<file path="config.mk">
export PLATFORM = ihp-sg13g2
export DESIGN_NAME = uart_tx_fifo_flat
export DESIGN_NICKNAME = d
export VERILOG_FILES = /design/src/rtl/uart_tx_fifo_if.sv /design/src/rtl/uart_tx_fifo.sv /design/src/flat_wrapper.sv
export SDC_FILE = /design/constraint.sdc
export NUM_CORES = 1
export LEC_CHECK = 0
export ABC_AREA = 1
export BUFFER_PORTS_ARGS = -buffer_cell sg13g2_buf_4
export CAP_MARGIN = 20
export CELL_PAD_IN_SITES_DETAIL_PLACEMENT = 0
export CELL_PAD_IN_SITES_GLOBAL_PLACEMENT = 2
export CORE_MARGIN = 20
export CORE_UTILIZATION = 41
export CTS_CLUSTER_SIZE = 6
export DETAILED_ROUTE_END_ITERATION = 6
export PLACE_DENSITY_LB_ADDON = 0.1
export SYNTH_ARGS = -nofsm -noshare
export SYNTH_HDL_FRONTEND = slang
export SYNTH_SLANG_ARGS = --single-unit
</file>
<file path="constraint.sdc">
create_clock -name clk -period 1.14 [get_ports clk]
set_input_delay 0.228 -clock clk [delete_from_list [all_inputs] [get_ports clk]]
set_output_delay 0.228 -clock clk [all_outputs]
set_load 0.05 [all_outputs]
</file>
<file path="src/rtl/uart_tx_fifo_if.sv">
// rtl/uart_tx_fifo_if.sv - producer and transmitter-side signal bundle for uart_tx_fifo
// flush is present only when UART_TX_FIFO_FLUSH_EN is defined.
interface uart_tx_fifo_if #(
  parameter int DATA_WIDTH = 8,
  parameter int DEPTH      = 16
);
  logic                    wr_en;
  logic [DATA_WIDTH-1:0]   wr_data;
  logic                    full;
  logic                    empty;
  logic [$clog2(DEPTH):0]  level;
  logic                    overflow;
  logic                    launch_err;
  logic                    tx_start;
  logic [DATA_WIDTH-1:0]   tx_data;
  logic                    tx_busy;
`ifdef UART_TX_FIFO_FLUSH_EN
  logic                    flush;

  modport master (
    output wr_en, wr_data, tx_busy, flush,
    input  full, empty, level, overflow, launch_err, tx_start, tx_data
  );
  modport slave (
    input  wr_en, wr_data, tx_busy, flush,
    output full, empty, level, overflow, launch_err, tx_start, tx_data
  );
`else
  modport master (
    output wr_en, wr_data, tx_busy,
    input  full, empty, level, overflow, launch_err, tx_start, tx_data
  );
  modport slave (
    input  wr_en, wr_data, tx_busy,
    output full, empty, level, overflow, launch_err, tx_start, tx_data
  );
`endif
endinterface

</file>
<file path="src/rtl/uart_tx_fifo.sv">
// rtl/uart_tx_fifo.sv - byte FIFO and one-in-flight launch scheduler for the UART transmitter
// Optional flush port enabled by defining UART_TX_FIFO_FLUSH_EN.
module uart_tx_fifo #(
  parameter int DATA_WIDTH   = 8,
  parameter int DEPTH        = 16,
  parameter int BUSY_TIMEOUT = 4
) (
  input  logic          clk,
  input  logic          reset,
  uart_tx_fifo_if.slave bus
);
  localparam int PW = $clog2(DEPTH);
  localparam int LW = PW + 1;
  localparam int CW = $clog2(BUSY_TIMEOUT + 1);

  typedef enum logic [1:0] {IDLE, START, WAIT_BUSY, WAIT_DONE} state_t;
  state_t state, state_nx;

  logic [DATA_WIDTH-1:0] mem [DEPTH];
  logic [PW-1:0]         wr_ptr, rd_ptr;
  logic [LW-1:0]         level_q, level_nx;
  logic                  full_q, empty_q, overflow_q, launch_err_q, tx_start_q;
  logic [DATA_WIDTH-1:0] tx_data_q;
  logic [CW-1:0]         busy_cnt;
  logic                  flush_i, push, pop, timeout, start_d, err_d;

`ifdef UART_TX_FIFO_FLUSH_EN
  assign flush_i = bus.flush;
`else
  assign flush_i = 1'b0;
`endif

  assign timeout = (busy_cnt == CW'(BUSY_TIMEOUT - 1));

  always_ff @(posedge clk or posedge reset) begin
    if (reset) state <= IDLE;
    else       state <= state_nx;
  end

  always_comb begin
    state_nx = state;
    case (state)
      IDLE:      if (!empty_q && !bus.tx_busy && !flush_i) state_nx = START;
      START:     state_nx = WAIT_BUSY;
      WAIT_BUSY: if (bus.tx_busy) state_nx = WAIT_DONE;
                 else if (timeout) state_nx = IDLE;
      WAIT_DONE: if (!bus.tx_busy) state_nx = IDLE;
      default:   state_nx = IDLE;
    endcase
  end

  // A pop at the same time as a write to a full FIFO does not free space for it.
  always_comb begin
    push     = bus.wr_en && !full_q && !flush_i;
    pop      = (state == IDLE) && !empty_q && !bus.tx_busy && !flush_i;
    start_d  = (state == START);
    err_d    = (state == WAIT_BUSY) && !bus.tx_busy && timeout;
    level_nx = level_q;
    if (push && !pop)      level_nx = level_q + LW'(1);
    else if (pop && !push) level_nx = level_q - LW'(1);
  end

  always_ff @(posedge clk) begin
    if (push) mem[wr_ptr] <= bus.wr_data;
  end

  always_ff @(posedge clk or posedge reset) begin
    if (reset) begin
      wr_ptr       <= '0;
      rd_ptr       <= '0;
      level_q      <= '0;
      full_q       <= 1'b0;
      empty_q      <= 1'b1;
      overflow_q   <= 1'b0;
      launch_err_q <= 1'b0;
      tx_start_q   <= 1'b0;
      tx_data_q    <= '0;
      busy_cnt     <= '0;
    end else begin
      if (flush_i) begin
        wr_ptr  <= '0;
        rd_ptr  <= '0;
        level_q <= '0;
        full_q  <= 1'b0;
        empty_q <= 1'b1;
      end else begin
        if (push) wr_ptr <= wr_ptr + PW'(1);
        if (pop)  rd_ptr <= rd_ptr + PW'(1);
        level_q <= level_nx;
        full_q  <= (level_nx == LW'(DEPTH));
        empty_q <= (level_nx == '0);
      end
      if (pop) tx_data_q <= mem[rd_ptr];
      overflow_q   <= bus.wr_en && full_q && !flush_i;
      launch_err_q <= err_d;
      tx_start_q   <= start_d;
      if (state == START)                         busy_cnt <= '0;
      else if (state == WAIT_BUSY && !bus.tx_busy) busy_cnt <= busy_cnt + CW'(1);
    end
  end

  assign bus.full       = full_q;
  assign bus.empty      = empty_q;
  assign bus.level      = level_q;
  assign bus.overflow   = overflow_q;
  assign bus.launch_err = launch_err_q;
  assign bus.tx_start   = tx_start_q;
  assign bus.tx_data    = tx_data_q;
endmodule
</file>
<file path="src/flat_wrapper.sv">
// flat-port wrapper written by rule: the top's interface ports become plain ports
module uart_tx_fifo_flat 
#(
  parameter int DATA_WIDTH   = 8,
  parameter int DEPTH        = 16,
  parameter int BUSY_TIMEOUT = 4
)
  (clk, reset, bus_wr_en, bus_wr_data, bus_tx_busy, bus_full, bus_empty, bus_level, bus_overflow, bus_launch_err, bus_tx_start, bus_tx_data);
  uart_tx_fifo_if #(.DATA_WIDTH(DATA_WIDTH), .DEPTH(DEPTH)) bus_i ();
  input  logic clk;
  input  logic reset;
  input wire logic [$bits(bus_i.wr_en)-1:0] bus_wr_en;
  input wire logic [$bits(bus_i.wr_data)-1:0] bus_wr_data;
  input wire logic [$bits(bus_i.tx_busy)-1:0] bus_tx_busy;
  output wire logic [$bits(bus_i.full)-1:0] bus_full;
  output wire logic [$bits(bus_i.empty)-1:0] bus_empty;
  output wire logic [$bits(bus_i.level)-1:0] bus_level;
  output wire logic [$bits(bus_i.overflow)-1:0] bus_overflow;
  output wire logic [$bits(bus_i.launch_err)-1:0] bus_launch_err;
  output wire logic [$bits(bus_i.tx_start)-1:0] bus_tx_start;
  output wire logic [$bits(bus_i.tx_data)-1:0] bus_tx_data;
  assign bus_i.wr_en = bus_wr_en;
  assign bus_i.wr_data = bus_wr_data;
  assign bus_i.tx_busy = bus_tx_busy;
  assign bus_full = bus_i.full;
  assign bus_empty = bus_i.empty;
  assign bus_level = bus_i.level;
  assign bus_overflow = bus_i.overflow;
  assign bus_launch_err = bus_i.launch_err;
  assign bus_tx_start = bus_i.tx_start;
  assign bus_tx_data = bus_i.tx_data;
  uart_tx_fifo #(.DATA_WIDTH(DATA_WIDTH), .DEPTH(DEPTH), .BUSY_TIMEOUT(BUSY_TIMEOUT)) u_core (.clk(clk), .reset(reset), .bus(bus_i));
endmodule
</file>
Word level (Yosys, flattened, before mapping)
Memories as Yosys holds them, arrays and structs flattened. A register that Yosys moved wholly into a read port is not among the register bits. Index checks and enable logic that the tools add are counted.

Bits in registers: 23. Latch bits: 0. Bits in writable memories: 128. Bits in read-only memories: 0. Output and inout port bits: 18. Logic and storage cells: 53. Memories: 1.

Memories: u_core.mem (depth 16, bits a word 8, rd ports 1, clocked after memory_dff 1, wr ports 1, RTL line uart_tx_fifo.sv:19) `logic [DATA_WIDTH-1:0] mem [DEPTH];`.

Add/subtract/negate cells: 5. Multiply operators: 0. Div/mod/pow operators: 0. Order comparisons: 0. Equal/unequal tests: 8. Shift-type cells: 0. Multiplexer cells: 11. Bitwise gates (word level): 0. Reductions and logical operators: 18.

Operator list (number): $mux W5 (2); $logic_and A1 B1 Y1 (9); $add A4 B1 Y4 const B (2); $mux W2 (4); $pmux W2 S4 (1); $mux W3 (2); $add A5 B1 Y5 const B (1); $eq A5 B5 Y1 const B (1); $logic_not A1 Y1 (5); $logic_not A5 Y1 (1); $sub A5 B1 Y5 const B (1); $eq A2 B2 Y1 const B (2); $add A3 B1 Y3 const B (1); $eq A3 B2 Y1 const B (1); $ne A3 B2 Y1 const B (1); $reduce_and A3 Y1 (1); $eq A2 B1 Y1 const B (1); $logic_not A2 Y1 (1); $mux W1 (2); $ne A2 B1 Y1 const B (1); $ne A2 B2 Y1 const B (1); $reduce_bool A2 Y1 (1).

Longest topological paths before layout
Gate-level depths: netlist of the first run.

Word-level depth: 7. Depth in mapped cells: 12.

Worst setup path after synthesis of the first run
No wires, ideal clock.

Path kind: reg-to-reg. From: register u_core.level_q[0] (netlist: u_core.bus.level[0]). To: register u_core.full_q (netlist: u_core.bus.full). Library setup time: 0.122 ns. Arrival: 1.001 ns. Setup slack: 0.017 ns. Stages on the path, launching flop included: 9. Buffers on the path: 1. Clock period less this slack: 1.123 ns. Cells stage by stage: dfrbpq_1 > buf_8 > nand2_2 > inv_1 > nand4_1 > nand2_1 > nand2_1 > xor2_1 > nor2_1.

Word-level cells in the longest chain between the ends: 4. Elaborated cells on any way between the ends: 5.

RTL lines: start, declared (RTL line uart_tx_fifo.sv:21) `logic [LW-1:0] level_q, level_nx;`; start signal, assigned (RTL line uart_tx_fifo.sv:89) `level_q <= level_nx;`; $sub A5 B1 Y5 (RTL line uart_tx_fifo.sv:60) `else if (pop && !push) level_nx = level_q - LW'(1);`; $mux W5 (RTL line uart_tx_fifo.sv:60); $mux W5 * (RTL line uart_tx_fifo.sv:59) `if (push && !pop) level_nx = level_q + LW'(1);`; $eq A5 B5 Y1 * (RTL line uart_tx_fifo.sv:90) `full_q <= (level_nx == LW'(DEPTH));`; end signal, assigned (RTL line uart_tx_fifo.sv:90); end, declared (RTL line uart_tx_fifo.sv:22) `logic full_q, empty_q, overflow_q, launch_err_q, tx_start_q;`.

Every way passes the cells marked *; elsewhere a longest branch is shown, timed or not. A chain may end at the register's enable or synchronous reset.

Worst setup path after layout of the first run
From: register u_core.full_q (netlist: u_core.bus.full). To: memory u_core.mem[13][6].

Word-level cells in the longest chain between the ends: 4.

RTL lines: $logic_not A1 Y1 (RTL line uart_tx_fifo.sv:54) `push = bus.wr_en && !full_q && !flush_i;`; $logic_and A1 B1 Y1 (RTL line uart_tx_fifo.sv:54); $mux W1 (RTL line uart_tx_fifo.sv:64) `if (push) mem[wr_ptr] <= bus.wr_data;`; $mux W1 (implied by the code) (RTL line uart_tx_fifo.sv:64); end, declared (RTL line uart_tx_fifo.sv:19).

Every way passes these cells.

==> results of run 1 <==
==> cell families after synthesis <==
logic type | after synthesis | share of synthesized area, %
AOI/OAI and AO/OA | 174 | 11.3
buffers and inverters | 94 | 7.02
DFF | 159 | 55.4
other | 1 | 0.0516
and+or+nand+nor | 429 | 25.3
xor gates and xnor gates | 9 | 0.930
==> how the worst max path moves through the flow <==
stage / start / endpoint / depth (start not counted)
2_1_floorplan: u_core.bus.level[0] / u_core.bus.full / 8
3_3_place_gp: bus_wr_en / u_core.mem[6][4] / 7
3_5_place_dp: bus_wr_en / u_core.mem[6][4] / 7
4_1_cts: u_core.rd_ptr[1] / u_core.bus.tx_data[7] / 10
5_1_grt: u_core.bus.full / u_core.mem[12][4] / 8
6_report: u_core.bus.full / u_core.mem[13][6] / 9
==> layer usage <==
metal   global-route usage, %  wire (um)  vias to the layer above
Metal1                      -          -                     3443
Metal2                   19.1      15900                     2954
Metal3                   12.6      12900                       60
Metal4                      0        200                        0
Metal5                      0          0                        -
==> area by class of cell <==
type                    instances  area [um^2]
inverters                      36          232
flip-flops and latches        159         7800
multi-input cells             612         5370
tie cells                     128          929
fillers                      1890        15200
repair buffers                182         2490
clock inverters                 1         5.44
clock buffers                  49         1500
==> worst reg2reg max path, stage delays in order, from the launching register on <==
cell	delay, ps
dfrbpq_2	190
inv_4	20
nand2_2	130
inv_8	50
nand2_2	70
nor2_2	110
buf_8	100
nand2_2	90
buf_4	130
o21ai_1	100
==> timing repair <==
action                                  in CTS  in global routing
gates resized for setup                      6                 59
cloned                                       0                  0
setup buffers                                1                 20
endpoints found under the setup margin      23                108
hold buffers                                 1                  0
endpoints found under the hold margin        1                  0
pin swaps                                    1                 28
==> cells in the final DEF, fill, tap and decap left out <==
| cell type | instances |
|---|---|
| nand2b_1 | 62 |
| inv_8 | 1 |
| nor2b_1 | 3 |
| nor2_2 | 15 |
| nand3_1 | 95 |
| inv_4 | 2 |
| buf_16 | 20 |
| inv_1 | 27 |
| a21oi_1 | 31 |
| inv_2 | 7 |
| dfrbpq_1 | 153 |
| buf_4 | 56 |
| tiehi | 128 |
| o21ai_1 | 135 |
| a21oi_2 | 4 |
| xor2_1 | 1 |
| nor2_1 | 16 |
| a22oi_1 | 4 |
| nand2_1 | 190 |
| buf_8 | 67 |
| xnor2_1 | 8 |
| nand2_2 | 43 |
| nor3_1 | 3 |
| buf_2 | 25 |
| dfrbpq_2 | 6 |
| buf_1 | 62 |
| nand4_1 | 2 |
| dlygate4sd3_1 | 1 |
==> report_power, final <==
| part | total, mW | switching (mW) | internal, mW |
|---|---|---|---|
| Sequential | 12.1 | 1.01 | 11.1 |
| Combinational | 7.89 | 4.25 | 3.64 |
| Clock | 6.03 | 1.87 | 4.16 |
==> registers in the layout, summed over array words and instances, names as in the netlist <==
signal,count
u_core.rd_ptr,4
u_core.wr_ptr,4
u_core.bus.level,5
u_core.bus.overflow,1
u_core.bus.tx_start,1
u_core.bus.launch_err,1
u_core.mem,128
u_core.bus.full,1
u_core.state,2
u_core.busy_cnt,3
u_core.bus.empty,1
u_core.bus.tx_data,8
==> reports/qor.yml, run 1 <==
cts_tree: "done"
root_buffer: "buf_8"
r2r_slack_ps: 9
hold_start: "bus_tx_busy"
drt-total-wl_mm: 29.0
yosys_warnings: 1
tightestPinTransition_ps: 282
syn_area_per_cell_um2: 16.2
fin_util_pct: 54.7
overflow: 0
power_mw: 26.1
crit_path_end_kind: "flip-flop"
clk_latency_ps: 370
clk_path_buf_depth: 3
synth_most_common_cell: "nand2_1"
ys_top_cells_by_area: "dfrbpq_1, nand2_1, o21ai_1"
fin_crit_ps: 1130
crit_family: "simple AND/OR/NAND/NOR gates"
worst_slack_ps: 9.35
ys_ff_latch: 159
io-pin-count: 30
start_util_pct: 41.9
crit_slowest_cell: "dfrbpq_2"
slew_headroom_pct: 88.7
syn_inst: 866
antenna_found_initial: 0
yosys.area.top_type: "dfrbpq_1"
die_h_um: 225
hold_viol: 0
vias: 6457
status: "complete, but fails checks"
dieWidth_um: 225
n_tap_cell: 0
core_um2: 33500
dpl_worst_slack_ps: -78.6
setup_viol: 0
tns_ps: 0
antenna_left: 0
post-dp-hpwl_mm: 22.2
crit_chain: "inv_4 > nand2_2 > inv_8 > nand2_2 > nor2_2 > buf_8 > nand2_2 > buf_4 > o21ai_1"
stdcell_count: 1167
synth_top_cells_by_count: "nand2_1, dfrbpq_1, o21ai_1, nand3_1, nand2b_1"
path_max_fanout: 8
r2r.worst_path.cells: 9
power.density_nw_per_um2: 1420
timing.rr.start: "u_core.bus.full"
start_kind: "flip-flop"
grt_pass1_vias: 6719
worstSetupPathType: "reg2reg"
design_area_um2: 18300
cp.required_ps: 1370
fanout_violations: 1
maxSlewViolCount: 0
leakage_nw: 1080
portBuffers: 29
finalHoldWorstSlack_ps: 86.5
h-tree-depth: 5
place_congestion: 0.466
viasPerCell: 5.53
final_nets: 1180
yosysTopAreaCellShare_pct: 55.4
syn2layout_area_growth_pct: 30.4
drc: 0
routedWlPerCell_um: 24.8
crit_top_cell: "nand2_2"
cts_buffers: 49
die_area_um2: 50700
crit_buf_inv: 4
drive_gt1_share_pct: 21.1
mappedNetlistArea_um2: 14100
synth_ff_type: "dfrbpq_1"
cp.arrival_ps: 1360
dp_cells: 1097
placed_area_um2: 16300
max_cap_viol_count: 0
finClkSkew_ps: 6.28
synth.distinct_cells: 24
track_usage_pct: 7.76
grt_pass1_wl_mm: 45.3
firstDrtPassIters: 4
cts.sinks: 159
slowest_delay_ps: 190
max_clock_freq_mhz: 884
clk_pin_slew_ps: 30
violations: "max-fanout violations"
min_path_type: "in2reg"
holdPathEnd: "u_core.state[1]"
yosysSeqAreaShare_pct: 55.4
hold_path_depth: 3
rsz0062_at_grt: "yes"
finalCritPeriodShare_pct: 99.2
ir_drop_uv: 19500
core.rowCount: 48
n_antenna_cell: 0
grt_max_degree: 17
drtIter0Drc: 212
rr_endpoint: "u_core.mem[13][6]"
(Power assumes the default switching activity.)
==> run 2, diff against run 1 <==
--- a/config.mk
+++ b/config.mk
@@ -14,7 +14,7 @@
 export CORE_UTILIZATION = 41
 export CTS_CLUSTER_SIZE = 6
 export DETAILED_ROUTE_END_ITERATION = 6
-export PLACE_DENSITY_LB_ADDON = 0.1
+export PLACE_DENSITY = 0.83
 export SYNTH_ARGS = -nofsm -noshare
 export SYNTH_HDL_FRONTEND = slang
 export SYNTH_SLANG_ARGS = --single-unit
==> run 2 against run 1 <==
The flow still finishes with violations (max-fanout violations). Clock-buffer cell count unchanged. Largest power group unchanged. Wire length fell by 5.1%. Hold slack lost 19 ps. Die area unchanged. Power fell by 0.29%. Worst setup slack improved by 6.3 ps. Combinational power decreased by 1%. First-iteration DRC count grew 1.4%. Utilization is 0.38 points higher. Sequential power barely moved. Register-to-register slack is essentially flat. Final cell count up 1.0%.
==> reports/qor.yml, run 2 (synthesized netlist as in run 1, its figures left out) <==
cts.sinks: 159
clk_pin_slew_ps: 30
grt_max_degree: 17
dr_wl_metal3_mm: 12.2
final_common_cell: "nand2_1"
fin_crit_ps: 1120
hold_viol: 0
crit_family: "simple AND/OR/NAND/NOR gates"
cp.depth: 10
dr_wl_metal4_um: 222
timing.rr.start: "u_core.rd_ptr[0]"
crit_buf_inv: 3
drc: 0
max_cap_viol_count: 0
status: "complete, but fails checks"
routedWlPerCell_um: 23.3
r2r.worst_path.cells: 10
firstDrtPassIters: 4
clk_latency_ps: 370
setup_viol: 0
n_antenna_cell: 0
viasPerCell: 5.37
hold_start: "bus_wr_data[1]"
finClkSkew_ps: 3.08
violations: "max-fanout violations"
core_um2: 33500
fin_util_pct: 55.0
tightestPinTransition_ps: 250
crit_path_end: "u_core.bus.tx_data[3]"
final_cell_mix: "nand2_1, dfrbpq_1, o21ai_1"
antenna_left: 0
root_buffer: "buf_8"
worst_slack_ps: 15.6
track_usage_pct: 7.31
wl_metal2_mm: 15.0
power.density_nw_per_um2: 1410
dpl_worst_slack_ps: -82.1
slowest_delay_ps: 220
overflow: 0
cp.required_ps: 1390
clk_path_buf_depth: 3
core.rowCount: 48
cts_buffers: 49
stdcell_count: 1179
multiInputGateArea_um2: 5310
finalCritPeriodShare_pct: 98.6
dp_cells: 1110
drt-total-wl_mm: 27.5
startpoint: "u_core.rd_ptr[0]"
nFillCells: 1882
drtIter0Drc: 215
h-tree-depth: 5
post-dp-hpwl_mm: 20.9
grt_pass1_vias: 6600
crit_chain: "buf_4 > buf_8 > buf_1 > nand2b_1 > nand3_1 > nand3_1 > nand3_1 > nand2_1 > nand2_1 > nand2_1"
ir_drop_uv: 124000
cp.arrival_ps: 1370
leakage_nw: 1070
drive_gt1_share_pct: 19.9
place_congestion: 0.463
portBuffers: 29
max_clock_freq_mhz: 889
r2r_slack_ps: 20
start_util_pct: 41.9
die_area_um2: 50700
maxSlewViolCount: 0
crit_path_end_kind: "flip-flop"
final_nets: 1192
cts_tree: "done"
die_h_um: 225
regArea_um2: 7800
fanout_violations: 1
slew_headroom_pct: 90.0
n_tap_cell: 0
dieWidth_um: 225
largest_register_ffs: 128
worstSetupPathType: "reg2reg"
syn2layout_area_growth_pct: 31.3
regMostFlops: "u_core.mem"
crit_slowest_cell: "dfrbpq_2"
antenna_found_initial: 0
path_max_fanout: 8
io-pin-count: 30
tns_ps: 0
min_path_type: "in2reg"
grt_pass1_wl_mm: 42.7
rr_endpoint: "u_core.bus.tx_data[3]"
start_kind: "flip-flop"
rsz0062_at_grt: "yes"
vias: 6334
## run 2: changes by cell type in the layout (fill, tap and decap cells not counted), sizes merged
| cell | delta |
|---|---|
| buf | +12 |
## run 2: stage by stage
step / hold slack [ps] / power (mW) / instance area [um^2]
5_1_grt: 62.0 / 27.4 / 18500
2_1_floorplan: 265 / 16.6 / 15000
3_3_place_gp: 273 / 19.5 / 16500
6_report: 67.3 / 26.0 / 18500
4_1_cts: 48.4 / 25.8 / 18100
3_5_place_dp: 277 / 19.5 / 16500
## run 2: per-layer routing
| metal | up-vias | global-route usage (%) | share of wire [%] |
|---|---|---|---|
| Metal5 | - | 0 | 0 |
| Metal4 | 0 | 0 | 0.81 |
| Metal2 | 2804 | 17.9 | 55 |
| Metal3 | 50 | 12.0 | 45 |
| Metal1 | 3480 | - | - |
## run 2: final cells by class
cell class | instances | area share, %
sequential | 159 | 42.3
multi-input combinational | 612 | 28.8
clock buffer | 49 | 8.15
tie | 128 | 5.03
timing repair buffer | 194 | 14.5
inverter | 36 | 1.26
clock inverter | 1 | 0.0295
## run 2: where the power goes
group	internal (mW)	switching (mW)
Combinational	3.72	4.09
Sequential	11.1	0.997
Clock	4.16	1.88
## run 2: worst min path at each step
stage,endpoint,cells after the start,slack [ps]
CTS,u_core.mem[8][1],3,50
detailed placement,u_core.mem[4][0],2,280
global route,u_core.mem[8][1],3,60
finish,u_core.mem[8][1],3,70
floorplan,u_core.mem[12][0],2,270
global placement,u_core.mem[4][1],2,270
## run 2: tightest hold or removal path: stages
cell,delay [ps]
buf_4,60
inv_1,50
o21ai_1,70
## run 2: repair_timing
item | in CTS | in global routing
setup buffers | 6 | 13
pin swaps | 9 | 27
setup endpoints to repair | 21 | 66
gates resized for setup | 16 | 31
gates cloned | 0 | 0
hold endpoints to repair | 1 | 0
hold buffers | 1 | 0
==> run 3, diff against run 2 <==
--- a/config.mk
+++ b/config.mk
@@ -11,10 +11,10 @@
 export CELL_PAD_IN_SITES_DETAIL_PLACEMENT = 0
 export CELL_PAD_IN_SITES_GLOBAL_PLACEMENT = 2
 export CORE_MARGIN = 20
-export CORE_UTILIZATION = 41
+export CORE_UTILIZATION = 37
 export CTS_CLUSTER_SIZE = 6
 export DETAILED_ROUTE_END_ITERATION = 6
-export PLACE_DENSITY = 0.83
+export PLACE_DENSITY = 0.79
 export SYNTH_ARGS = -nofsm -noshare
 export SYNTH_HDL_FRONTEND = slang
 export SYNTH_SLANG_ARGS = --single-unit
==> constraint.sdc (replaced) <==
create_clock -name clk -period 1 [get_ports clk]
set_input_delay 0.2 -clock clk [delete_from_list [all_inputs] [get_ports clk]]
set_output_delay 0.2 -clock clk [all_outputs]
set_load 0.05 [all_outputs]
==> run 3 against run 2 <==
The flow finishes with violations (max-fanout violations, negative setup slack). Final area increased by 3.0%. Die area is 8.8% higher. Wire length grew 7.0%. First-iteration DRC count down 13%. Critical path depth grew 1. Critical endpoint is now u_core.bus.empty. Global-route usage decreased by 0.12 points. Critical path type unchanged. Register-to-register slack worse by 150 ps.
==> reports/qor.yml, run 3 (synthesized netlist as in run 1, its figures left out) <==
drc: 0
placed_area_um2: 16400
hold_viol: 0
rsz0062_at_grt: "yes"
r2r.worst_path.cells: 11
die_h_um: 235
clk_path_buf_depth: 3
drtIter0Drc: 188
final_nets: 1202
crit_top_cell: "nor2_2"
root_buffer: "buf_8"
power.density_nw_per_um2: 1610
regMostFlops: "u_core.mem"
hold_start: "bus_wr_data[1]"
cts.sinks: 159
viasPerCell: 5.44
final_cell_mix: "nand2_1, dfrbpq_1, o21ai_1"
vias: 6469
multiInputGateArea_um2: 5400
worstSetupPathType: "reg2reg"
power_mw: 30.7
start_kind: "flip-flop"
max_cap_viol_count: 0
fin_crit_ps: 1130
track_usage_pct: 7.19
finalCritPeriodShare_pct: 113
ir_drop_uv: 45600
finClkSkew_ps: 7.28
antenna_found_initial: 0
cp.arrival_ps: 1380
dp_cells: 1107
antenna_left: 0
place_congestion: 0.456
design_area_um2: 19000
worst_slack_ps: -130
cp.required_ps: 1250
largest_register_ffs: 128
grt_max_degree: 17
drive_gt1_share_pct: 23.1
overflow: 0
timing.rr.start: "u_core.bus.full"
final_common_cell: "nand2_1"
hold_path_depth: 3
core_um2: 36700
portBuffers: 29
regArea_um2: 7800
stdcell_count: 1190
slowest_delay_ps: 190
dieWidth_um: 235
post-dp-hpwl_mm: 22.4
status: "complete, but fails checks"
crit_path_end_kind: "flip-flop"
maxSlewViolCount: 0
slew_headroom_pct: 90.6
grt_pass1_vias: 6833
crit_slowest_cell: "dfrbpq_2"
routedWlPerCell_um: 24.7
cts_buffers: 49
fanout_violations: 1
h-tree-depth: 5
tightestPinTransition_ps: 237
leakage_nw: 1240
startpoint: "u_core.bus.full"
crit_chain: "inv_4 > nand2_2 > nand3_1 > buf_1 > nor2_2 > nor2_2 > nand2_2 > nor2_2 > nand2_1 > nor2_1 > nand2_1"
path_max_fanout: 6
max_clock_freq_mhz: 885
drt-total-wl_mm: 29.4
n_antenna_cell: 0
start_util_pct: 38.3
cts_tree: "done"
setup_viol: 135
finalHoldWorstSlack_ps: 68.2
core.rowCount: 50
clk_latency_ps: 380
die_area_um2: 55200
grt_pass1_wl_mm: 45.3
io-pin-count: 30
syn2layout_area_growth_pct: 35.2
min_path_type: "in2reg"
n_tap_cell: 0
violations: "max-fanout violations, negative setup slack"
firstDrtPassIters: 4
clk_pin_slew_ps: 30
dpl_worst_slack_ps: -197
nFillCells: 2136
[run 3: path summary, 6_finish.rpt]
path | endpoint | slack (ps)
min in group asynchronous | u_core.state[0] | 150
worst min-delay path | u_core.mem[14][1] | 70
worst min register to register | u_core.mem[12][6] | 280
max in group asynchronous | u_core.rd_ptr[0] | 590
worst max register to register | u_core.bus.empty | -130
worst max-delay path | u_core.bus.empty | -130
[run 3: timing repair]
item | 4_1_cts | 5_1_grt
setup buffers | 15 | 17
endpoints found under the hold margin | 1 | 0
endpoints found under the setup margin | 148 | 155
resized for setup | 61 | 55
hold buffers | 1 | 0
pin swaps | 19 | 29
[run 3: layout make-up]
cell class	instances	area share, %
tie cells	128	4.89
clock buffers	50	7.96
flip-flops and latches	159	41.1
inverters	36	1.26
repair buffers	204	16.4
multi-input cells	612	28.4
clock inverters	1	0.0287
[run 3: per-stage QoR]
step                setup TNS [ps]  util [%]
detailed placement          -16600      44.5
finish                       -5540      51.7
global placement            -16620      44.5
CTS                          -8000      50.2
global route                -19730      51.7
floorplan                     -997         -
[run 3: where the power goes]
part | switching [mW] | internal (mW) | total, mW
Sequential | 1.22 | 12.7 | 13.9
Clock | 2.17 | 4.76 | 6.93
Combinational | 4.97 | 4.84 | 9.81
[run 3: metal layers]
layer   GRT usage [%]  wire length [um]  share of wire (%)  up-vias
Metal2           17.4             15500                 53     2892
Metal5              0                14              0.048        -
Metal4              0               522                1.8        4
Metal3           11.9             13300                 45       66
Metal1              -                 -                  -     3507
[run 3: worst max-delay path: cells and delay by family (launching register included)]
| kind | cells | cell delay [ps] |
|---|---|---|
| flip-flops | 1 | 190 |
| AND/OR/NAND/NOR | 9 | 670 |
| buffers and inverters | 2 | 130 |
